This run uses the IHP SG13G2 PDK with a modified .lib file. The gates' delay, capacitance and power values were changed, so the results differ from those of the original IHP SG13G2. The other PDK files (.lef, .gds, wire RC) are unchanged.

<file path="config.mk">
export PLATFORM = ihp-sg13g2
export DESIGN_NAME = upe_negate16
export DESIGN_NICKNAME = d
export VERILOG_FILES = /design/src/rtl/upe_negate16.sv
export SDC_FILE = /design/constraint.sdc
export NUM_CORES = 1
export LEC_CHECK = 0
export ABC_AREA = 1
export BUFFER_PORTS_ARGS = -buffer_cell sg13g2_buf_4
export CORE_ASPECT_RATIO = 0.8
export CORE_MARGIN = 20
export CORE_UTILIZATION = 51
export DETAILED_ROUTE_END_ITERATION = 6
export GPL_ROUTABILITY_DRIVEN = 0
export LIB_FILES = /design/modified/sg13g2_stdcell_typ_1p20V_25C.lib
export PLACE_DENSITY = 0.86
export SLEW_MARGIN = 25
export SYNTH_ARGS = -nofsm -noshare
export SYNTH_HDL_FRONTEND = slang
export SYNTH_SLANG_ARGS = --single-unit
</file>
<file path="constraint.sdc">
create_clock -name clk -period 1.4 [get_ports clk]
set_clock_uncertainty 0.15 [all_clocks]
set_input_delay 0.07 -clock clk [delete_from_list [all_inputs] [get_ports clk]]
set_output_delay 0.07 -clock clk [all_outputs]
set_load 0.05 [all_outputs]
</file>
<file path="src/rtl/upe_negate16.sv">
// Dual-lane 16-bit two's-complement negation with one registered output stage.
// Optional build macro UPE_NEGATE_SATURATE_EN: 16'h8000 saturates to 16'h7FFF instead of wrapping.
module upe_negate16 (
  input  logic        clk,
  input  logic        rst,
  input  logic        in_valid,
  input  logic [15:0] In1,
  input  logic [15:0] In2,
  output logic        out_valid,
  output logic [15:0] Out1,
  output logic [15:0] Out2,
  output logic        ovf1,
  output logic        ovf2
);

  localparam logic [15:0] MinNeg = 16'h8000;
  localparam logic [15:0] MaxPos = 16'h7FFF;

  // The most negative value is the only operand whose negation is not representable.
  function automatic logic lane_ovf(input logic [15:0] a);
    return (a == MinNeg);
  endfunction

  function automatic logic [15:0] lane_negate(input logic [15:0] a);
    logic [15:0] n;
    n = ~a + 16'd1;
`ifdef UPE_NEGATE_SATURATE_EN
    if (lane_ovf(a)) begin
      n = MaxPos;
    end
`endif
    return n;
  endfunction

  logic        valid_d, valid_q;
  logic [15:0] out1_d, out1_q;
  logic [15:0] out2_d, out2_q;
  logic        ovf1_d, ovf1_q;
  logic        ovf2_d, ovf2_q;

  always_comb begin
    valid_d = in_valid;
    out1_d  = out1_q;
    out2_d  = out2_q;
    ovf1_d  = ovf1_q;
    ovf2_d  = ovf2_q;
    // Data and flags hold their last values when no new pair arrives.
    if (in_valid) begin
      out1_d = lane_negate(In1);
      out2_d = lane_negate(In2);
      ovf1_d = lane_ovf(In1);
      ovf2_d = lane_ovf(In2);
    end
  end

  always_ff @(posedge clk) begin
    if (rst) begin
      valid_q <= 1'b0;
      out1_q  <= 16'h0000;
      out2_q  <= 16'h0000;
      ovf1_q  <= 1'b0;
      ovf2_q  <= 1'b0;
    end else begin
      valid_q <= valid_d;
      out1_q  <= out1_d;
      out2_q  <= out2_d;
      ovf1_q  <= ovf1_d;
      ovf2_q  <= ovf2_d;
    end
  end

  assign out_valid = valid_q;
  assign Out1      = out1_q;
  assign Out2      = out2_q;
  assign ovf1      = ovf1_q;
  assign ovf2      = ovf2_q;

endmodule

</file>
<file path="ihp-sg13g2_excerpts/config.mk">
# Some lines of ihp-sg13g2/config.mk
# The design's config.mk overrides what is set with ?=.
export DONT_USE_CELLS += \
sg13g2_lgcp_1 \
sg13g2_sighold \
sg13g2_slgcp_1 \
sg13g2_dfrbp_2
export MIN_ROUTING_LAYER    ?= Metal2
export MAX_ROUTING_LAYER    ?= Metal5
</file>
<file path="ihp-sg13g2_excerpts/tech.lef">
# Some lines of ihp-sg13g2/lef/sg13g2_tech.lef
LAYER Metal2
  TYPE ROUTING ;
  DIRECTION VERTICAL ;
  PITCH 0.48 ;
  WIDTH 0.20 ;
END Metal2
LAYER Metal3
  TYPE ROUTING ;
  DIRECTION HORIZONTAL ;
  PITCH 0.42 ;
  WIDTH 0.20 ;
END Metal3
LAYER Metal4
  TYPE ROUTING ;
  DIRECTION VERTICAL ;
  PITCH 0.48 ;
  WIDTH 0.20 ;
END Metal4
LAYER Metal5
  TYPE ROUTING ;
  DIRECTION HORIZONTAL ;
  PITCH 0.42 ;
  WIDTH 0.20 ;
END Metal5
# Some lines of ihp-sg13g2/lef/sg13g2_stdcell.lef
SITE CoreSite
  CLASS CORE ;
  SIZE 0.48 BY 3.78 ;
END CoreSite
</file>
<file path="ihp-sg13g2_excerpts/setRC.tcl">
# Some lines of ihp-sg13g2/setRC.tcl
# kohm/um and pF/um, for estimates until the routed wires are extracted.
set_layer_rc -layer Metal2 -resistance 2.53519E-03 -capacitance 1.69121E-04
set_layer_rc -layer Metal3 -resistance 1.54329E-03 -capacitance 1.82832E-04
set_layer_rc -layer Metal4 -resistance 6.31424E-04 -capacitance 1.66454E-04
set_layer_rc -layer Metal5 -resistance 6.84051E-04 -capacitance 8.57431E-05
set_wire_rc -signal -resistance 2.07259E-03 -capacitance 1.73072E-04
set_wire_rc -clock -resistance 2.48603E-03 -capacitance 1.44812E-04
</file>
<file path="ihp-sg13g2_excerpts/modified/cells.lib">
/* Modified .lib (not the original IHP SG13G2 values) */
/* An excerpt, not the whole library; the values are the modified ones that the flow read. It holds,
   for a selection of cell families, the type with the most instances after synthesis (run 1). It
   also covers part of the worst setup path after synthesis (run 1). Delay tables are given for some
   arcs of that path, cut to the rows and columns near its slews and loads. Further tables are
   examples, with their first few index points only. Other cells, attributes and tables are omitted.
   */
/* /design/modified/sg13g2_stdcell_typ_1p20V_25C.lib (modified) */
library (sg13g2_stdcell_typ_1p20V_25C) {
  delay_model : table_lookup;
  capacitive_load_unit (1,pf);
  leakage_power_unit : "1pW";
  time_unit : "1ns";
  voltage_unit : "1V";
  nom_voltage : 1.2;
  power_lut_template (POWER_7x7ds1) {
    variable_1 : input_transition_time;
    variable_2 : total_output_net_capacitance;
  }
  lu_table_template (TIMING_DELAY_7x7ds1) {
    variable_1 : input_net_transition;
    variable_2 : total_output_net_capacitance;
  }
  power_lut_template (passive_POWER_7x1ds1) {
    variable_1 : input_transition_time;
  }
  cell (sg13g2_a21oi_1) {
    area : 9.072;
    cell_leakage_power : 211.782;
    pin (Y) {
      direction : "output";
      function : "!((A1*A2)+B1)";
      timing () {
        related_pin : "A1";
        timing_sense : negative_unate;
        timing_type : combinational;
        cell_rise (TIMING_DELAY_7x7ds1) {
          index_1 ("0.0186, 0.0966, 0.174");
          index_2 ("0.001, 0.0234, 0.039");
          values ( \
            "0.0304916, 0.116157, 0.174678", \
            "0.0472211, 0.137255, 0.196052", \
            "0.0563788, 0.154994, 0.214539" \
          );
        }
      }
      internal_power () {
        related_pin : "B1";
        rise_power (POWER_7x7ds1) {
          index_1 ("0.0186, 0.0966");
          index_2 ("0.001, 0.0234, 0.039");
          values ( \
            "0.00310874, 0.003729, 0.00367178", \
            "0.00302634, 0.00338401, 0.00345059" \
          );
        }
      }
    }
    pin (A1) {
      direction : "input";
      capacitance : 0.00301392;
      rise_capacitance : 0.00298592;
      fall_capacitance : 0.00304192;
    }
    pin (A2) {
      direction : "input";
      capacitance : 0.00304949;
      rise_capacitance : 0.00309582;
      fall_capacitance : 0.00300316;
    }
    pin (B1) {
      direction : "input";
      capacitance : 0.00287829;
      rise_capacitance : 0.0029488;
      fall_capacitance : 0.00280779;
    }
  }
  cell (sg13g2_buf_1) {
    area : 7.2576;
    cell_leakage_power : 168.785;
    pin (X) {
      direction : "output";
      function : "A";
      timing () {
        related_pin : "A";
        timing_sense : positive_unate;
        timing_type : combinational;
        cell_rise (TIMING_DELAY_7x7ds1) {
          index_1 ("0.0186, 0.0966");
          index_2 ("0.001, 0.0234");
          values ( \
            "0.0268385, 0.0622701", \
            "0.0448061, 0.0805831" \
          );
        }
      }
    }
    pin (A) {
      direction : "input";
      capacitance : 0.00298767;
      rise_capacitance : 0.0030264;
      fall_capacitance : 0.00294895;
    }
  }
  cell (sg13g2_dfrbpq_1) {
    area : 48.9888;
    cell_leakage_power : 668.776;
    pin (Q) {
      direction : "output";
      function : "IQ";
      timing () {
        related_pin : "CLK";
        timing_sense : non_unate;
        timing_type : rising_edge;
        cell_rise (TIMING_DELAY_7x7ds1) {
          index_1 ("0.0186, 0.0966");
          index_2 ("0.001, 0.0234, 0.039");
          values ( \
            "0.118797, 0.168383, 0.201303", \
            "0.147351, 0.197374, 0.230382" \
          );
        }
      }
    }
    pin (CLK) {
      direction : "input";
      capacitance : 0.00371137;
      rise_capacitance : 0.00397893;
      fall_capacitance : 0.00339922;
      internal_power () {
        rise_power (passive_POWER_7x1ds1) {
          index_1 ("0.0186, 0.0966, 0.174");
          values ( \
            "0.0145818, 0.0140719, 0.0141067" \
          );
        }
      }
    }
    pin (D) {
      direction : "input";
      capacitance : 0.00190229;
      rise_capacitance : 0.00188877;
      fall_capacitance : 0.00191582;
    }
    pin (RESET_B) {
      direction : "input";
      capacitance : 0.00681612;
      rise_capacitance : 0.00682943;
      fall_capacitance : 0.00680503;
    }
    ff (IQ,IQN) {
      clear : "RESET_B'";
      clocked_on : "CLK";
      next_state : "D";
    }
  }
  cell (sg13g2_inv_1) {
    area : 5.4432;
    cell_leakage_power : 73.0837;
    pin (Y) {
      direction : "output";
      function : "!(A)";
      timing () {
        related_pin : "A";
        timing_sense : negative_unate;
        timing_type : combinational;
        cell_rise (TIMING_DELAY_7x7ds1) {
          index_1 ("0.0186, 0.0966, 0.174");
          index_2 ("0.001, 0.0234");
          values ( \
            "0.0141896, 0.0585789", \
            "0.027485, 0.0878915", \
            "0.0341269, 0.111111" \
          );
        }
      }
    }
    pin (A) {
      direction : "input";
      capacitance : 0.00369901;
      rise_capacitance : 0.00376577;
      fall_capacitance : 0.00363227;
    }
  }
  cell (sg13g2_nand2_1) {
    area : 7.2576;
    pin (Y) {
      direction : "output";
      function : "!(A*B)";
      timing () {
        related_pin : "A";
        timing_sense : negative_unate;
        timing_type : combinational;
        cell_rise (TIMING_DELAY_7x7ds1) {
          index_1 ("0.0186, 0.0966");
          index_2 ("0.001, 0.0234, 0.039");
          values ( \
            "0.0140852, 0.0538534, 0.0806595", \
            "0.0270975, 0.0802981, 0.10806" \
          );
        }
      }
    }
    pin (A) {
      direction : "input";
      capacitance : 0.00349198;
      rise_capacitance : 0.00354244;
      fall_capacitance : 0.00344151;
    }
    pin (B) {
      direction : "input";
      capacitance : 0.00360353;
      rise_capacitance : 0.0037462;
      fall_capacitance : 0.00346084;
    }
  }
  cell (sg13g2_nand2b_1) {
    area : 9.072;
    cell_leakage_power : 180.065;
    pin (Y) {
      direction : "output";
      function : "!(!A_N*B)";
    }
    pin (A_N) {
      direction : "input";
      capacitance : 0.00271304;
      rise_capacitance : 0.00274924;
      fall_capacitance : 0.00267683;
    }
    pin (B) {
      direction : "input";
      capacitance : 0.0036607;
      rise_capacitance : 0.00380389;
      fall_capacitance : 0.00351752;
    }
  }
  cell (sg13g2_nor2_1) {
    area : 7.2576;
    cell_leakage_power : 165.847;
    pin (Y) {
      direction : "output";
      function : "!(A+B)";
    }
    pin (A) {
      direction : "input";
      capacitance : 0.00352719;
      rise_capacitance : 0.00349413;
      fall_capacitance : 0.00356025;
    }
    pin (B) {
      direction : "input";
      capacitance : 0.00338611;
      rise_capacitance : 0.00347161;
      fall_capacitance : 0.00330059;
    }
  }
  cell (sg13g2_nor2b_1) {
    area : 9.072;
    pin (Y) {
      direction : "output";
      function : "!(A+!B_N)";
      timing () {
        related_pin : "A";
        timing_sense : negative_unate;
        timing_type : combinational;
        cell_rise (TIMING_DELAY_7x7ds1) {
          index_1 ("0.0186, 0.0966, 0.174");
          index_2 ("0.001, 0.0234, 0.039");
          values ( \
            "0.0218996, 0.104215, 0.160119", \
            "0.0361175, 0.126083, 0.182059", \
            "0.0437821, 0.146817, 0.203676" \
          );
        }
        cell_fall (TIMING_DELAY_7x7ds1) {
          index_1 ("0.0186, 0.0966");
          index_2 ("0.001, 0.0234");
          values ( \
            "0.0135562, 0.0457017", \
            "0.0267091, 0.0742686" \
          );
        }
      }
    }
    pin (A) {
      direction : "input";
      capacitance : 0.00339124;
      rise_capacitance : 0.00347696;
      fall_capacitance : 0.00330551;
    }
    pin (B_N) {
      direction : "input";
      capacitance : 0.00262848;
      rise_capacitance : 0.00266351;
      fall_capacitance : 0.00259346;
    }
  }
  cell (sg13g2_nor3_2) {
    area : 16.3296;
    pin (Y) {
      direction : "output";
      function : "!(A+B+C)";
      timing () {
        related_pin : "C";
        timing_sense : negative_unate;
        timing_type : combinational;
        cell_rise (TIMING_DELAY_7x7ds1) {
          index_1 ("0.0966, 0.174");
          index_2 ("0.001, 0.0468, 0.078");
          values ( \
            "0.043107, 0.17536, 0.260889", \
            "0.0519505, 0.194338, 0.279831" \
          );
        }
      }
    }
    pin (A) {
      direction : "input";
      capacitance : 0.00668124;
      rise_capacitance : 0.00660494;
      fall_capacitance : 0.00675755;
    }
    pin (B) {
      direction : "input";
      capacitance : 0.00667209;
      rise_capacitance : 0.00667017;
      fall_capacitance : 0.00667399;
    }
    pin (C) {
      direction : "input";
      capacitance : 0.00646335;
      rise_capacitance : 0.00666205;
      fall_capacitance : 0.00626463;
    }
  }
  cell (sg13g2_o21ai_1) {
    area : 9.072;
    cell_leakage_power : 165.898;
    pin (Y) {
      direction : "output";
      function : "!((A1+A2)*B1)";
      timing () {
        related_pin : "A1";
        timing_sense : negative_unate;
        timing_type : combinational;
        cell_rise (TIMING_DELAY_7x7ds1) {
          index_1 ("0.0186, 0.0966");
          index_2 ("0.001, 0.0234, 0.039");
          values ( \
            "0.0574837, 0.192319, 0.284646", \
            "0.0819995, 0.220188, 0.312758" \
          );
        }
      }
      internal_power () {
        related_pin : "B1";
        rise_power (POWER_7x7ds1) {
          index_1 ("0.0186, 0.0966, 0.174");
          index_2 ("0.001, 0.0234");
          values ( \
            "0.00157079, 0.00204713", \
            "0.00142854, 0.00182821", \
            "0.00156606, 0.00169404" \
          );
        }
      }
    }
    pin (A1) {
      direction : "input";
      capacitance : 0.00431558;
      rise_capacitance : 0.00443415;
      fall_capacitance : 0.00419702;
    }
    pin (A2) {
      direction : "input";
      capacitance : 0.00427597;
      rise_capacitance : 0.00451525;
      fall_capacitance : 0.00403668;
    }
    pin (B1) {
      direction : "input";
      capacitance : 0.00410833;
      rise_capacitance : 0.00422351;
      fall_capacitance : 0.00399314;
    }
  }
  cell (sg13g2_tiehi) {
    area : 7.2576;
    cell_leakage_power : 84.7765;
    pin (L_HI) {
      direction : "output";
      function : "1";
    }
  }
  cell (sg13g2_xnor2_1) {
    area : 14.5152;
    cell_leakage_power : 253.197;
    pin (Y) {
      direction : "output";
      function : "!(A^B)";
      timing () {
        related_pin : "A";
        timing_sense : non_unate;
        timing_type : combinational;
        cell_rise (TIMING_DELAY_7x7ds1) {
          index_1 ("0.0186, 0.0966, 0.174");
          index_2 ("0.001, 0.0234");
          values ( \
            "0.0353575, 0.12117", \
            "0.0532596, 0.142079", \
            "0.0643807, 0.160139" \
          );
        }
      }
    }
    pin (A) {
      direction : "input";
      capacitance : 0.00517205;
      rise_capacitance : 0.00520258;
      fall_capacitance : 0.00514151;
    }
    pin (B) {
      direction : "input";
      capacitance : 0.00468125;
      rise_capacitance : 0.00470084;
      fall_capacitance : 0.00466165;
    }
  }
}
</file>
# results with the modified .lib
# Use of the excerpt's cells after synthesis (run 1)
# synth_cell_usage
lib_cell	count	total_area_um2
a21oi_1	38	344.7
dfrbpq_1	35	1714.6
o21ai_1	30	272.2
inv_1	18	98.0
xnor2_1	16	232.2
nor2_1	11	79.8
buf_1	9	65.3
nand2b_1	8	72.6
nor3_2	6	98.0
nor2b_1	4	36.3
nand2_1	4	29.0
tiehi	1	7.3
types not in the excerpt (5)	19	208.7
all cells	199	3258.7

# Worst setup path after synthesis (run 1), arc by arc
# Ideal clock, no wire load.
# synth_path_start
path_type	input -> register
input_arrival_ns	0.0700
# synth_arcs
lib_cell	pins	edge_in_out	input_transition_ns	fanout	load_pF	cell_delay_ns
nor2_2	A->Y	fall->rise	0.0000	3	0.0112	0.0394
nand3_1	A->Y	rise->fall	0.0383	4	0.0177	0.0957
nor3_2	C->Y	fall->rise	0.1039	3	0.0112	0.0736
nand3_1	A->Y	rise->fall	0.0724	4	0.0177	0.1049
nor3_2	C->Y	fall->rise	0.1055	3	0.0112	0.0739
nand3_1	A->Y	rise->fall	0.0725	4	0.0177	0.1050
nor3_2	C->Y	fall->rise	0.1055	3	0.0118	0.0755
nand3_1	A->Y	rise->fall	0.0745	2	0.0065	0.0605
nand2_1	A->Y	fall->rise	0.0530	1	0.0035	0.0249
nor2b_1	A->Y	rise->fall	0.0195	1	0.0033	0.0170
nor2b_1	A->Y	fall->rise	0.0153	1	0.0019	0.0246
# synth_capture
t_arrival_ns	0.7650
t_required_ns	1.1617
slack_ns	0.3966

# results with the modified .lib
==> summary.txt, run 1 <==
Clock network
  – Clk Tree Root Cell: buf_4
  – Clk Latency, worst-skew pair: 0.12 ns
  – CTS tree: done
  – Postcts setup bufs: 0
  – CTS clk-pin slew, worst paths: around 0.03 ns
  – # hold bufs at CTS: 37
  – CTS resizes: 0
  – Clk sinks: 35
  – CTS Buffer Depth: 2
  – TritonCTS Buffers: 9
  – H-tree depth: 3

Yosys
  – Compound-Gate Fraction of Synth Area: a little under a fifth
  – XOR/XNOR Fraction of Synth Area: 9.80%
  – Largest cells by area after synthesis: dfrbpq_1 (53%), a21oi_1 (11%), o21ai_1 (8.4%)
  – Top cell type's share of synthesized area: 52.6%
  – Synthesis Warnings: 1
  – Yosys cell types: 17
  – Simple-gate portion of the synthesized area: 13.1%
  – Sequential area share after synthesis: 52.6%
  – Largest family of logic cells by synthesized area: compound AO/OA/AOI/OAI gates
  – Mapped Area: 3260 um^2
  – Cell taking the most area after synthesis: dfrbpq_1
  – Post-synthesis register bit count: 35
  – Post-Synthesis Cells: 199
  – Mux cell area share after synthesis: 0%
  – Avg Cell Area, Syn: 16.4 um^2

Pwr
  – Flop pwr share: about two thirds
  – Logic pwr share: 16.1%
  – Worst IR Drop VDD: 5.43 mV
  – Clock share of power: 18.6%
  – Pwr dens: 555 nW/um^2
  – P_sw: 0.582 mW
  – Pleak: ~150 nW
  – Pint: 2.36 mW
  – Switching Share: 19.8%

Floorplan
  – Chip height: 111 um
  – Die X-Extent: 129 um
  – Die area: 14400 um^2
  – Initial Utilization: 53.9%
  – CORE AREA: 6040 um^2
  – I/O pins: 70
  – Tap Cells: 0
  – Row cnt: 18

Timing
  – Final hold vios: 0
  – Final Critical Period: between 1 and 1.5 ns
  – RSZ-0062 raised after global routing: false
  – Max Transition Viols Final: 0
  – Fin crit share: 94.8%
  – Setup-failing EPs final: 0
  – Setup TNS: 0 ns
  – Max-fanout violation count: 0
  – WHS: 0.0902 ns
  – Worst setup margin: about 0.072 ns
  – Fmax: 753 MHz
  – Tightest Pin Transition: roughly 0.16 ns
  – Relative max-transition margin: a little over nine tenths

Critical path
  – Crit-path max FO: 4
  – Critical path type: input pin to register
  – WP data required: 1.28 ns
  – CP startpoint kind: input pin
  – Arr. time, crit path: 1.21 ns
  – Worst R2R Path Depth: 3
  – CP endpoint kind: register

Worst hold path
  – Worst hold path type: input pin to register
  – Hold path depth: 3

Detailed routing
  – DR DRC count: 0
  – WL/cell: 22.7 um
  – Highest routed layer: Metal4
  – Detailed router's first-iteration violation count: 100
  – Vias per inst: 5.01
  – Vias: 1783
  – Metal3 wire len: 3.23 mm
  – Total wire length: 8.08 mm
  – ANT nets after route: 0
  – 1st-pass router iterations: 4
  – Metal2 wire length: between 4 and 5 mm
  – Metal4 WL: 174 um

Cells and area
  – Most frequent cells in the layout: buf_4 (78), a21oi_1 (38), dlygate4sd3_1 (37)
  – Layout area overhead: 62.3%
  – Share of post-route cells with drive strength above 1: 24.2%
  – Fin area: 5290 um^2
  – Multi-input logic area: 1360 um^2
  – Cell Count, Final, Fillers Out: roughly 360
  – # nets final: 388
  – Sequential standard cell area: 1710 um^2
  – Filler cells: 204
  – N_diodes: 0
  – Commonest non-fill, non-tap cell in the layout: buf_4

Global routing
  – Largest net degree at the start of global routing: 9
  – Total track usage: 8.15%
  – Initial antenna violation count: 0
  – Vias in the first global route: 1843
  – GRT overflow: 0
  – First-pass GRT wire length: 12.5 mm

Placement
  – Setup WS pre-CTS: approximately 0.19 ns
  – Area of placed instances: approximately 4500 um^2
  – Hpwl dp: approximately 5.7 mm
  – Number of port buffers: between 60 and 70
  – Placed cells: 305

Status
  – Status: completed

Flow run
  – Total of max-cap violations: 0
## synthesized netlist by cell type, drive strengths merged
cell type  number
a21oi          38
tiehi           1
xnor2          16
nor2b           4
xor2            6
nand3           8
nor3            8
nand2b          8
inv            18
dfrbpq         35
nor2           13
o21ai          30
buf            10
nand2           4
## worst max-delay path, stage by stage
cell and delay (ns):
dlygate4sd3_1 0.20, buf_4 0.04, nor2_2 0.05, nand3_1 0.13, nor3_2 0.09, nand3_1 0.13
nor3_2 0.09, nand3_1 0.15, nor3_2 0.10, nand3_1 0.07, nand2_1 0.03, nor2b_1 0.02
nor2b_1 0.04
## cells by family (layout without fill, tap and decap cells)
logic type      after synthesis  after routing
buf+inv                      28            151
other cells                   1             35
flops                        35             35
simple gates                 45             45
xor+xnor                     22             22
compound gates               68             68
## per-layer routing
| layer | track usage, % | up-vias |
|---|---|---|
| Metal5 | 0 | - |
| Metal2 | 22.1 | 780 |
| Metal4 | 0.226 | 0 |
| Metal3 | 11.5 | 26 |
| Metal1 | - | 977 |
## layout make-up
class                      instances  share of cell area [%]
clock buffer                       9                    2.47
clock inverter                     5                   0.515
inverter                          18                    1.85
multi-input combinational        135                    25.8
sequential                        35                    32.4
tie                               35                    4.80
timing repair buffer             119                    32.1
## flip-flops by register name (all words and copies together) (netlist names)
register	cells
ovf1	1
Out2	16
out_valid	1
Out1	16
ovf2	1
## through the flow
| stage | util [%] | total power, mW |
|---|---|---|
| floorplan | - | 2.15 |
| global placement | 74.9 | 2.32 |
| detailed placement | 74.9 | 2.32 |
| CTS | 87.5 | 2.94 |
| global route | 87.5 | 3.03 |
| finish | 87.5 | 2.94 |
## power by group through the flow
stage	registers (mW)	clock network (mW)	logic [mW]
floorplan	2.03	0	0.120
global placement	1.93	0	0.391
detailed placement	1.93	0	0.396
CTS	1.92	0.553	0.466
global route	1.92	0.608	0.503
finish	1.92	0.546	0.474
## worst paths after layout
kind                  from        end  slack (ns)
setup / recovery    In2[0]   Out2[15]        0.07
hold / removal         rst  out_valid        0.09
setup reg to reg   Out2[1]    Out2[1]        0.70
hold reg to reg   Out1[12]   Out1[12]        0.10
(Power assumes the default switching activity.)
==> run 2, diff against run 1 <==
- clock period: 1.4 -> 1.45 ns (I/O delays scaled with it)
# results with the modified .lib
==> run 2 against run 1 <==
  * Sequential power down 4%
  * Die area unchanged
  * Clock power down 4.9%
  * Clock-buffer cell count unchanged
  * Flip-flop and latch count unchanged
  * Non-clock buffer count up 17
  * Critical path type unchanged
  * Combinational power down 0.8%
  * Setup slack worse by 0.063 ns
==> summary.txt, run 2 (synthesized netlist as in run 1, its figures left out) <==
Status
  – Status: completed

Clock network
  – CTS Buffer Depth: 2
  – Clk Tree Root Cell: buf_4
  – CTS clk-pin slew, worst paths: ~0.020 ns
  – H-tree depth: 3
  – CTS tree: done
  – Clk sinks: 35
  – Clk Latency, worst-skew pair: 0.12 ns
  – TritonCTS Buffers: 9
  – CTS resizes: 0

Cells and area
  – Final Util: 90.7%
  – Most frequent cells in the layout: buf_4 (79), dlygate4sd3_1 (43), a21oi_1 (38)
  – # nets final: 405
  – Filler cells: 161
  – Layout area overhead: 68.1%
  – Share of post-route cells with drive strength above 1: 23.9%
  – Commonest non-fill, non-tap cell in the layout: buf_4
  – N_diodes: 0

Floorplan
  – Initial Utilization: about 54%
  – Row cnt: 18
  – I/O pins: 70
  – Die area: around 14000 um^2
  – Chip height: 111 um
  – CORE AREA: about 6000 um^2
  – Tap Cells: 0
  – Die X-Extent: 129 um

Critical path
  – Critical R2R Launch: Out1[2]
  – CP bufs+invs: 4
  – Worst R2R Path Depth: 3
  – Peak per-stage delay on the critical path: approximately 0.21 ns
  – Critical path type: input pin to register
  – Worst reg-to-reg setup slack: 0.76 ns
  – Critical path's top delay family: simple AND/OR/NAND/NOR gates
  – CP Cell Sequence: dlygate4sd3_1, buf_4, nor2_2, nand3_1, nor3_2, nand3_1, nor3_2, nand3_1, buf_2, nor3_2, nand3_1, dlygate4sd3_1, nand2_1, nor2b_1, nor2b_1
  – CP endpoint kind: register
  – Slowest-stage cell, CP: dlygate4sd3_1
  – Crit-path max FO: 4
  – Worst Setup SP: In2[0]
  – WP data required: approximately 1.3 ns
  – Critical Path Stages: 15
  – Most used cell, CP: nand3_1
  – CP startpoint kind: input pin
  – Arr. time, crit path: 1.32 ns
  – Worst r2r dst: Out1[2]
  – Critical path endpoint: Out2[15]

Timing
  – Final Critical Period: 1.44 ns
  – WHS: 0.0169 ns
  – Tightest Pin Transition: 0.124 ns
  – Relative max-transition margin: 95.1%
  – Max Transition Viols Final: 0
  – Max-fanout violation count: 0
  – Setup-failing EPs final: 0
  – Fin crit share: 99.4%
  – Fmax: 694 MHz
  – Final hold vios: 0

Detailed routing
  – 1st-pass router iterations: 4
  – Vias: about 2000
  – Vias per inst: 5.25
  – DR DRC count: 0
  – Total wire length: 8.84 mm
  – ANT nets after route: 0
  – Detailed router's first-iteration violation count: between 90 and 100
  – WL/cell: 23.7 um

Worst hold path
  – Worst hold path type: input pin to register
  – HP Start: In1[2]

Flow run
  – Total of max-cap violations: 0

Pwr
  – Pleak: about 140 nW
  – Worst IR Drop VDD: ~5.8 mV
  – Pwr dens: 519 nW/um^2

Global routing
  – Vias in the first global route: slightly below 2000
  – GRT overflow: 0
  – First-pass GRT wire length: between 10 and 15 mm
  – Initial antenna violation count: 0
  – Largest net degree at the start of global routing: 9
  – Total track usage: 8.66%

Placement
  – Hpwl dp: between 5 and 6 mm
  – Number of port buffers: 69
run 2: changes by cell type in the layout (fill, tap and decap cells not counted), sizes merged:
cell / previous run / this run
buf: 91 / 102
dlygate4sd3: 37 / 43
run 2: final cells by class:
type	instances	area, um^2	share of cell area [%]
flip-flops and latches	35	1710	31.3
tie cells	35	254	4.64
clock buffers	9	131	2.38
clock inverters	5	27.2	0.497
inverters	18	98.0	1.79
repair buffers	136	1890	34.5
multi-input cells	135	1360	24.9
run 2: how the worst min path moves through the flow:
stage	to	slack (ns)	depth (start not counted)
global route	Out1[3]	0.02	5
CTS	Out1[3]	0.01	5
floorplan	out_valid	-0.04	1
finish	Out1[3]	0.02	5
detailed placement	Out1[0]	0.02	2
global placement	out_valid	0.02	2
run 2: worst register-to-register path, delay by kind of cell, from the launching register on:
kind | cells | stage delay [ns]
flip-flops | 1 | 0.14
buffers and inverters | 1 | 0.20
AO/OA/AOI/OAI | 2 | 0.11
run 2: power breakdown:
part           total [mW]  internal, mW  switching [mW]
sequential           1.85          1.82          0.0308
combinational       0.470         0.220           0.251
clock               0.519         0.239           0.280
total                2.84          2.28           0.562
run 2: metrics by stage:
stage	setup WS [ns]	cells	cell area [um^2]	setup TNS [ns]	total power, mW
after floorplan	0.444	233	3510	0	2.07
after global placement	0.313	305	4530	0	2.24
after detailed placement	0.250	305	4530	0	2.25
after CTS	0.0239	362	5390	0	2.84
after global routing	-0.0157	373	5480	-0.0157	2.93
final	0.00911	373	5480	0	2.84
run 2: repair_timing:
item | 4_1_cts | 5_1_grt
setup endpoints to repair | 0 | 5
hold endpoints to repair | 35 | 0
setup buffers | 0 | 11
hold buffers | 43 | 0
run 2: layer usage:
layer / global-route usage, % / vias to the layer above / wire (um)
Metal5: 0 / - / 0
Metal4: 0.162 / 0 / 350
Metal3: 12.9 / 62 / 3680
Metal1: - / 1003 / -
Metal2: 22.7 / 892 / 4810
==> run 3, diff against run 2 <==
- REMOVE_ABC_BUFFERS: not set -> 1
# results with the modified .lib
==> run 3 against run 2 <==
  * Critical endpoint unchanged
  * Sequential share of layout area rose by 0.34 points
  * Register-to-register slack got worse by 0.02 ns
  * Combinational power rose by 1%
  * Critical path type unchanged
  * Global-route usage rose by 0.39 points
  * Critical path depth did not move
==> summary.txt, run 3 (synthesized netlist as in run 1, its figures left out) <==
Critical path
  – Most used cell, CP: nand3_1
  – WP data required: around 1.3 ns
  – Slowest-stage cell, CP: dlygate4sd3_1
  – Critical path type: input pin to register
  – CP bufs+invs: 4
  – CP endpoint kind: register
  – CP Cell Sequence: dlygate4sd3_1, buf_4, nor2_2, nand3_1, buf_2, nor3_2, nand3_1, nor3_2, nand3_1, nor3_2, nand3_1, dlygate4sd3_1, nand2_1, nor2b_1, nor2b_1
  – Crit-path max FO: 4
  – Arr. time, crit path: 1.30 ns
  – CP startpoint kind: input pin
  – Peak per-stage delay on the critical path: 0.22 ns
  – Critical path's top delay family: simple AND/OR/NAND/NOR gates

Clock network
  – H-tree depth: 3
  – Clk sinks: 35
  – CTS tree: done
  – CTS clk-pin slew, worst paths: 0.02 ns
  – Clk Latency, worst-skew pair: between 0.1 and 0.15 ns
  – TritonCTS Buffers: 9
  – CTS Buffer Depth: 2
  – Clk Tree Root Cell: buf_4

Floorplan
  – Row cnt: 18
  – I/O pins: 70
  – Chip height: roughly 110 um
  – Die X-Extent: between 100 and 150 um
  – Initial Utilization: 53.9%
  – Die area: 14400 um^2
  – Tap Cells: 0
  – CORE AREA: between 6000 and 7000 um^2

Cells and area
  – # nets final: around 400
  – Layout area overhead: 66.3%
  – Share of post-route cells with drive strength above 1: 24.0%
  – Cell Count, Final, Fillers Out: approximately 370
  – N_diodes: 0
  – Most frequent cells in the layout: buf_4 (78), a21oi_1 (38), dlygate4sd3_1 (38)
  – Commonest non-fill, non-tap cell in the layout: buf_4
  – Fin area: 5420 um^2
  – Final Util: 89.7%

Pwr
  – Total Power: 2.87 mW
  – Pleak: 142 nW
  – Worst IR Drop VDD: 4.31 mV
  – Pwr dens: approximately 530 nW/um^2

Global routing
  – Initial antenna violation count: 0
  – Vias in the first global route: slightly above 2000
  – GRT overflow: 0
  – Largest net degree at the start of global routing: 9
  – First-pass GRT wire length: 14.0 mm
  – Total track usage: 9.05%

Placement
  – Placed cells: 306
  – Number of port buffers: 69
  – Setup WS pre-CTS: 0.270 ns
  – Area of placed instances: 4530 um^2
  – Hpwl dp: 5.92 mm

Timing
  – Max Transition Viols Final: 0
  – Final Critical Period: ~1.4 ns
  – WHS: approximately 0.048 ns
  – Final hold vios: 0
  – Setup TNS: 0 ns
  – Worst setup margin: 0.0323 ns
  – Max-fanout violation count: 0
  – Relative max-transition margin: 94.3%
  – Fin crit share: 97.8%
  – Fmax: 705 MHz
  – Tightest Pin Transition: approximately 0.14 ns
  – Setup-failing EPs final: 0

Detailed routing
  – Vias: 2094
  – WL/cell: 27.7 um
  – Vias per inst: 5.64
  – Detailed router's first-iteration violation count: 200
  – ANT nets after route: 0
  – Total wire length: slightly above 10 mm
  – DR DRC count: 0
  – 1st-pass router iterations: 4

Worst hold path
  – Worst hold path type: input pin to register

Flow run
  – Total of max-cap violations: 0

Status
  – Status: completed
run 3: cell count changes in the layout (fill, tap and decap cells not counted):
| cell | delta |
|---|---|
| buf_1 | +2 |
| buf_2 | +1 |
| buf_4 | -1 |
| dlygate4sd2_1 | +1 |
| dlygate4sd3_1 | -5 |
run 3: repair_timing:
action                     4_1_cts  5_1_grt
setup buffers                    0       12
setup endpoints to repair        0        3
hold buffers                    39        0
gates resized for setup          0        1
hold endpoints to repair        35        0
run 3: cell type report:
class / count / area [um^2]
multi-input combinational: 135 / 1360
inverter: 18 / 98.0
timing repair buffer: 134 / 1830
sequential: 35 / 1710
fill: 175 / 622
clock buffer: 9 / 131
clock inverter: 5 / 27.2
tie: 35 / 254
run 3: worst reg2reg max path: stages (launching register included):
cell	delay, ns
dfrbpq_1	0.15
nor2_1	0.03
nor3_1	0.08
dlygate4sd3_1	0.21
run 3: path summary, 6_finish.rpt:
kind / from / to / slack, ns / depth (start not counted)
worst max-delay path: In2[1] / Out2[15] / 0.03 / 15
worst min-delay path: In1[1] / Out1[4] / 0.05 / 5
worst max register to register: Out1[0] / Out1[0] / 0.74 / 3
worst min register to register: Out2[0] / Out2[0] / 0.09 / 2
run 3: routing by layer:
| layer | part of all wire (%) | GRT usage [%] | wire [um] | up-vias |
|---|---|---|---|---|
| Metal1 | - | - | - | 1003 |
| Metal2 | 52 | 24.0 | 5340 | 960 |
| Metal3 | 39 | 12.5 | 3970 | 129 |
| Metal4 | 9.1 | 1.13 | 934 | 2 |
| Metal5 | 0.21 | 0 | 22 | - |
run 3: power by group:
part | total (mW) | switching, mW | internal [mW]
registers | 1.85 | 0.0339 | 1.82
logic | 0.475 | 0.260 | 0.215
clock network | 0.545 | 0.305 | 0.240
total | 2.87 | 0.599 | 2.28
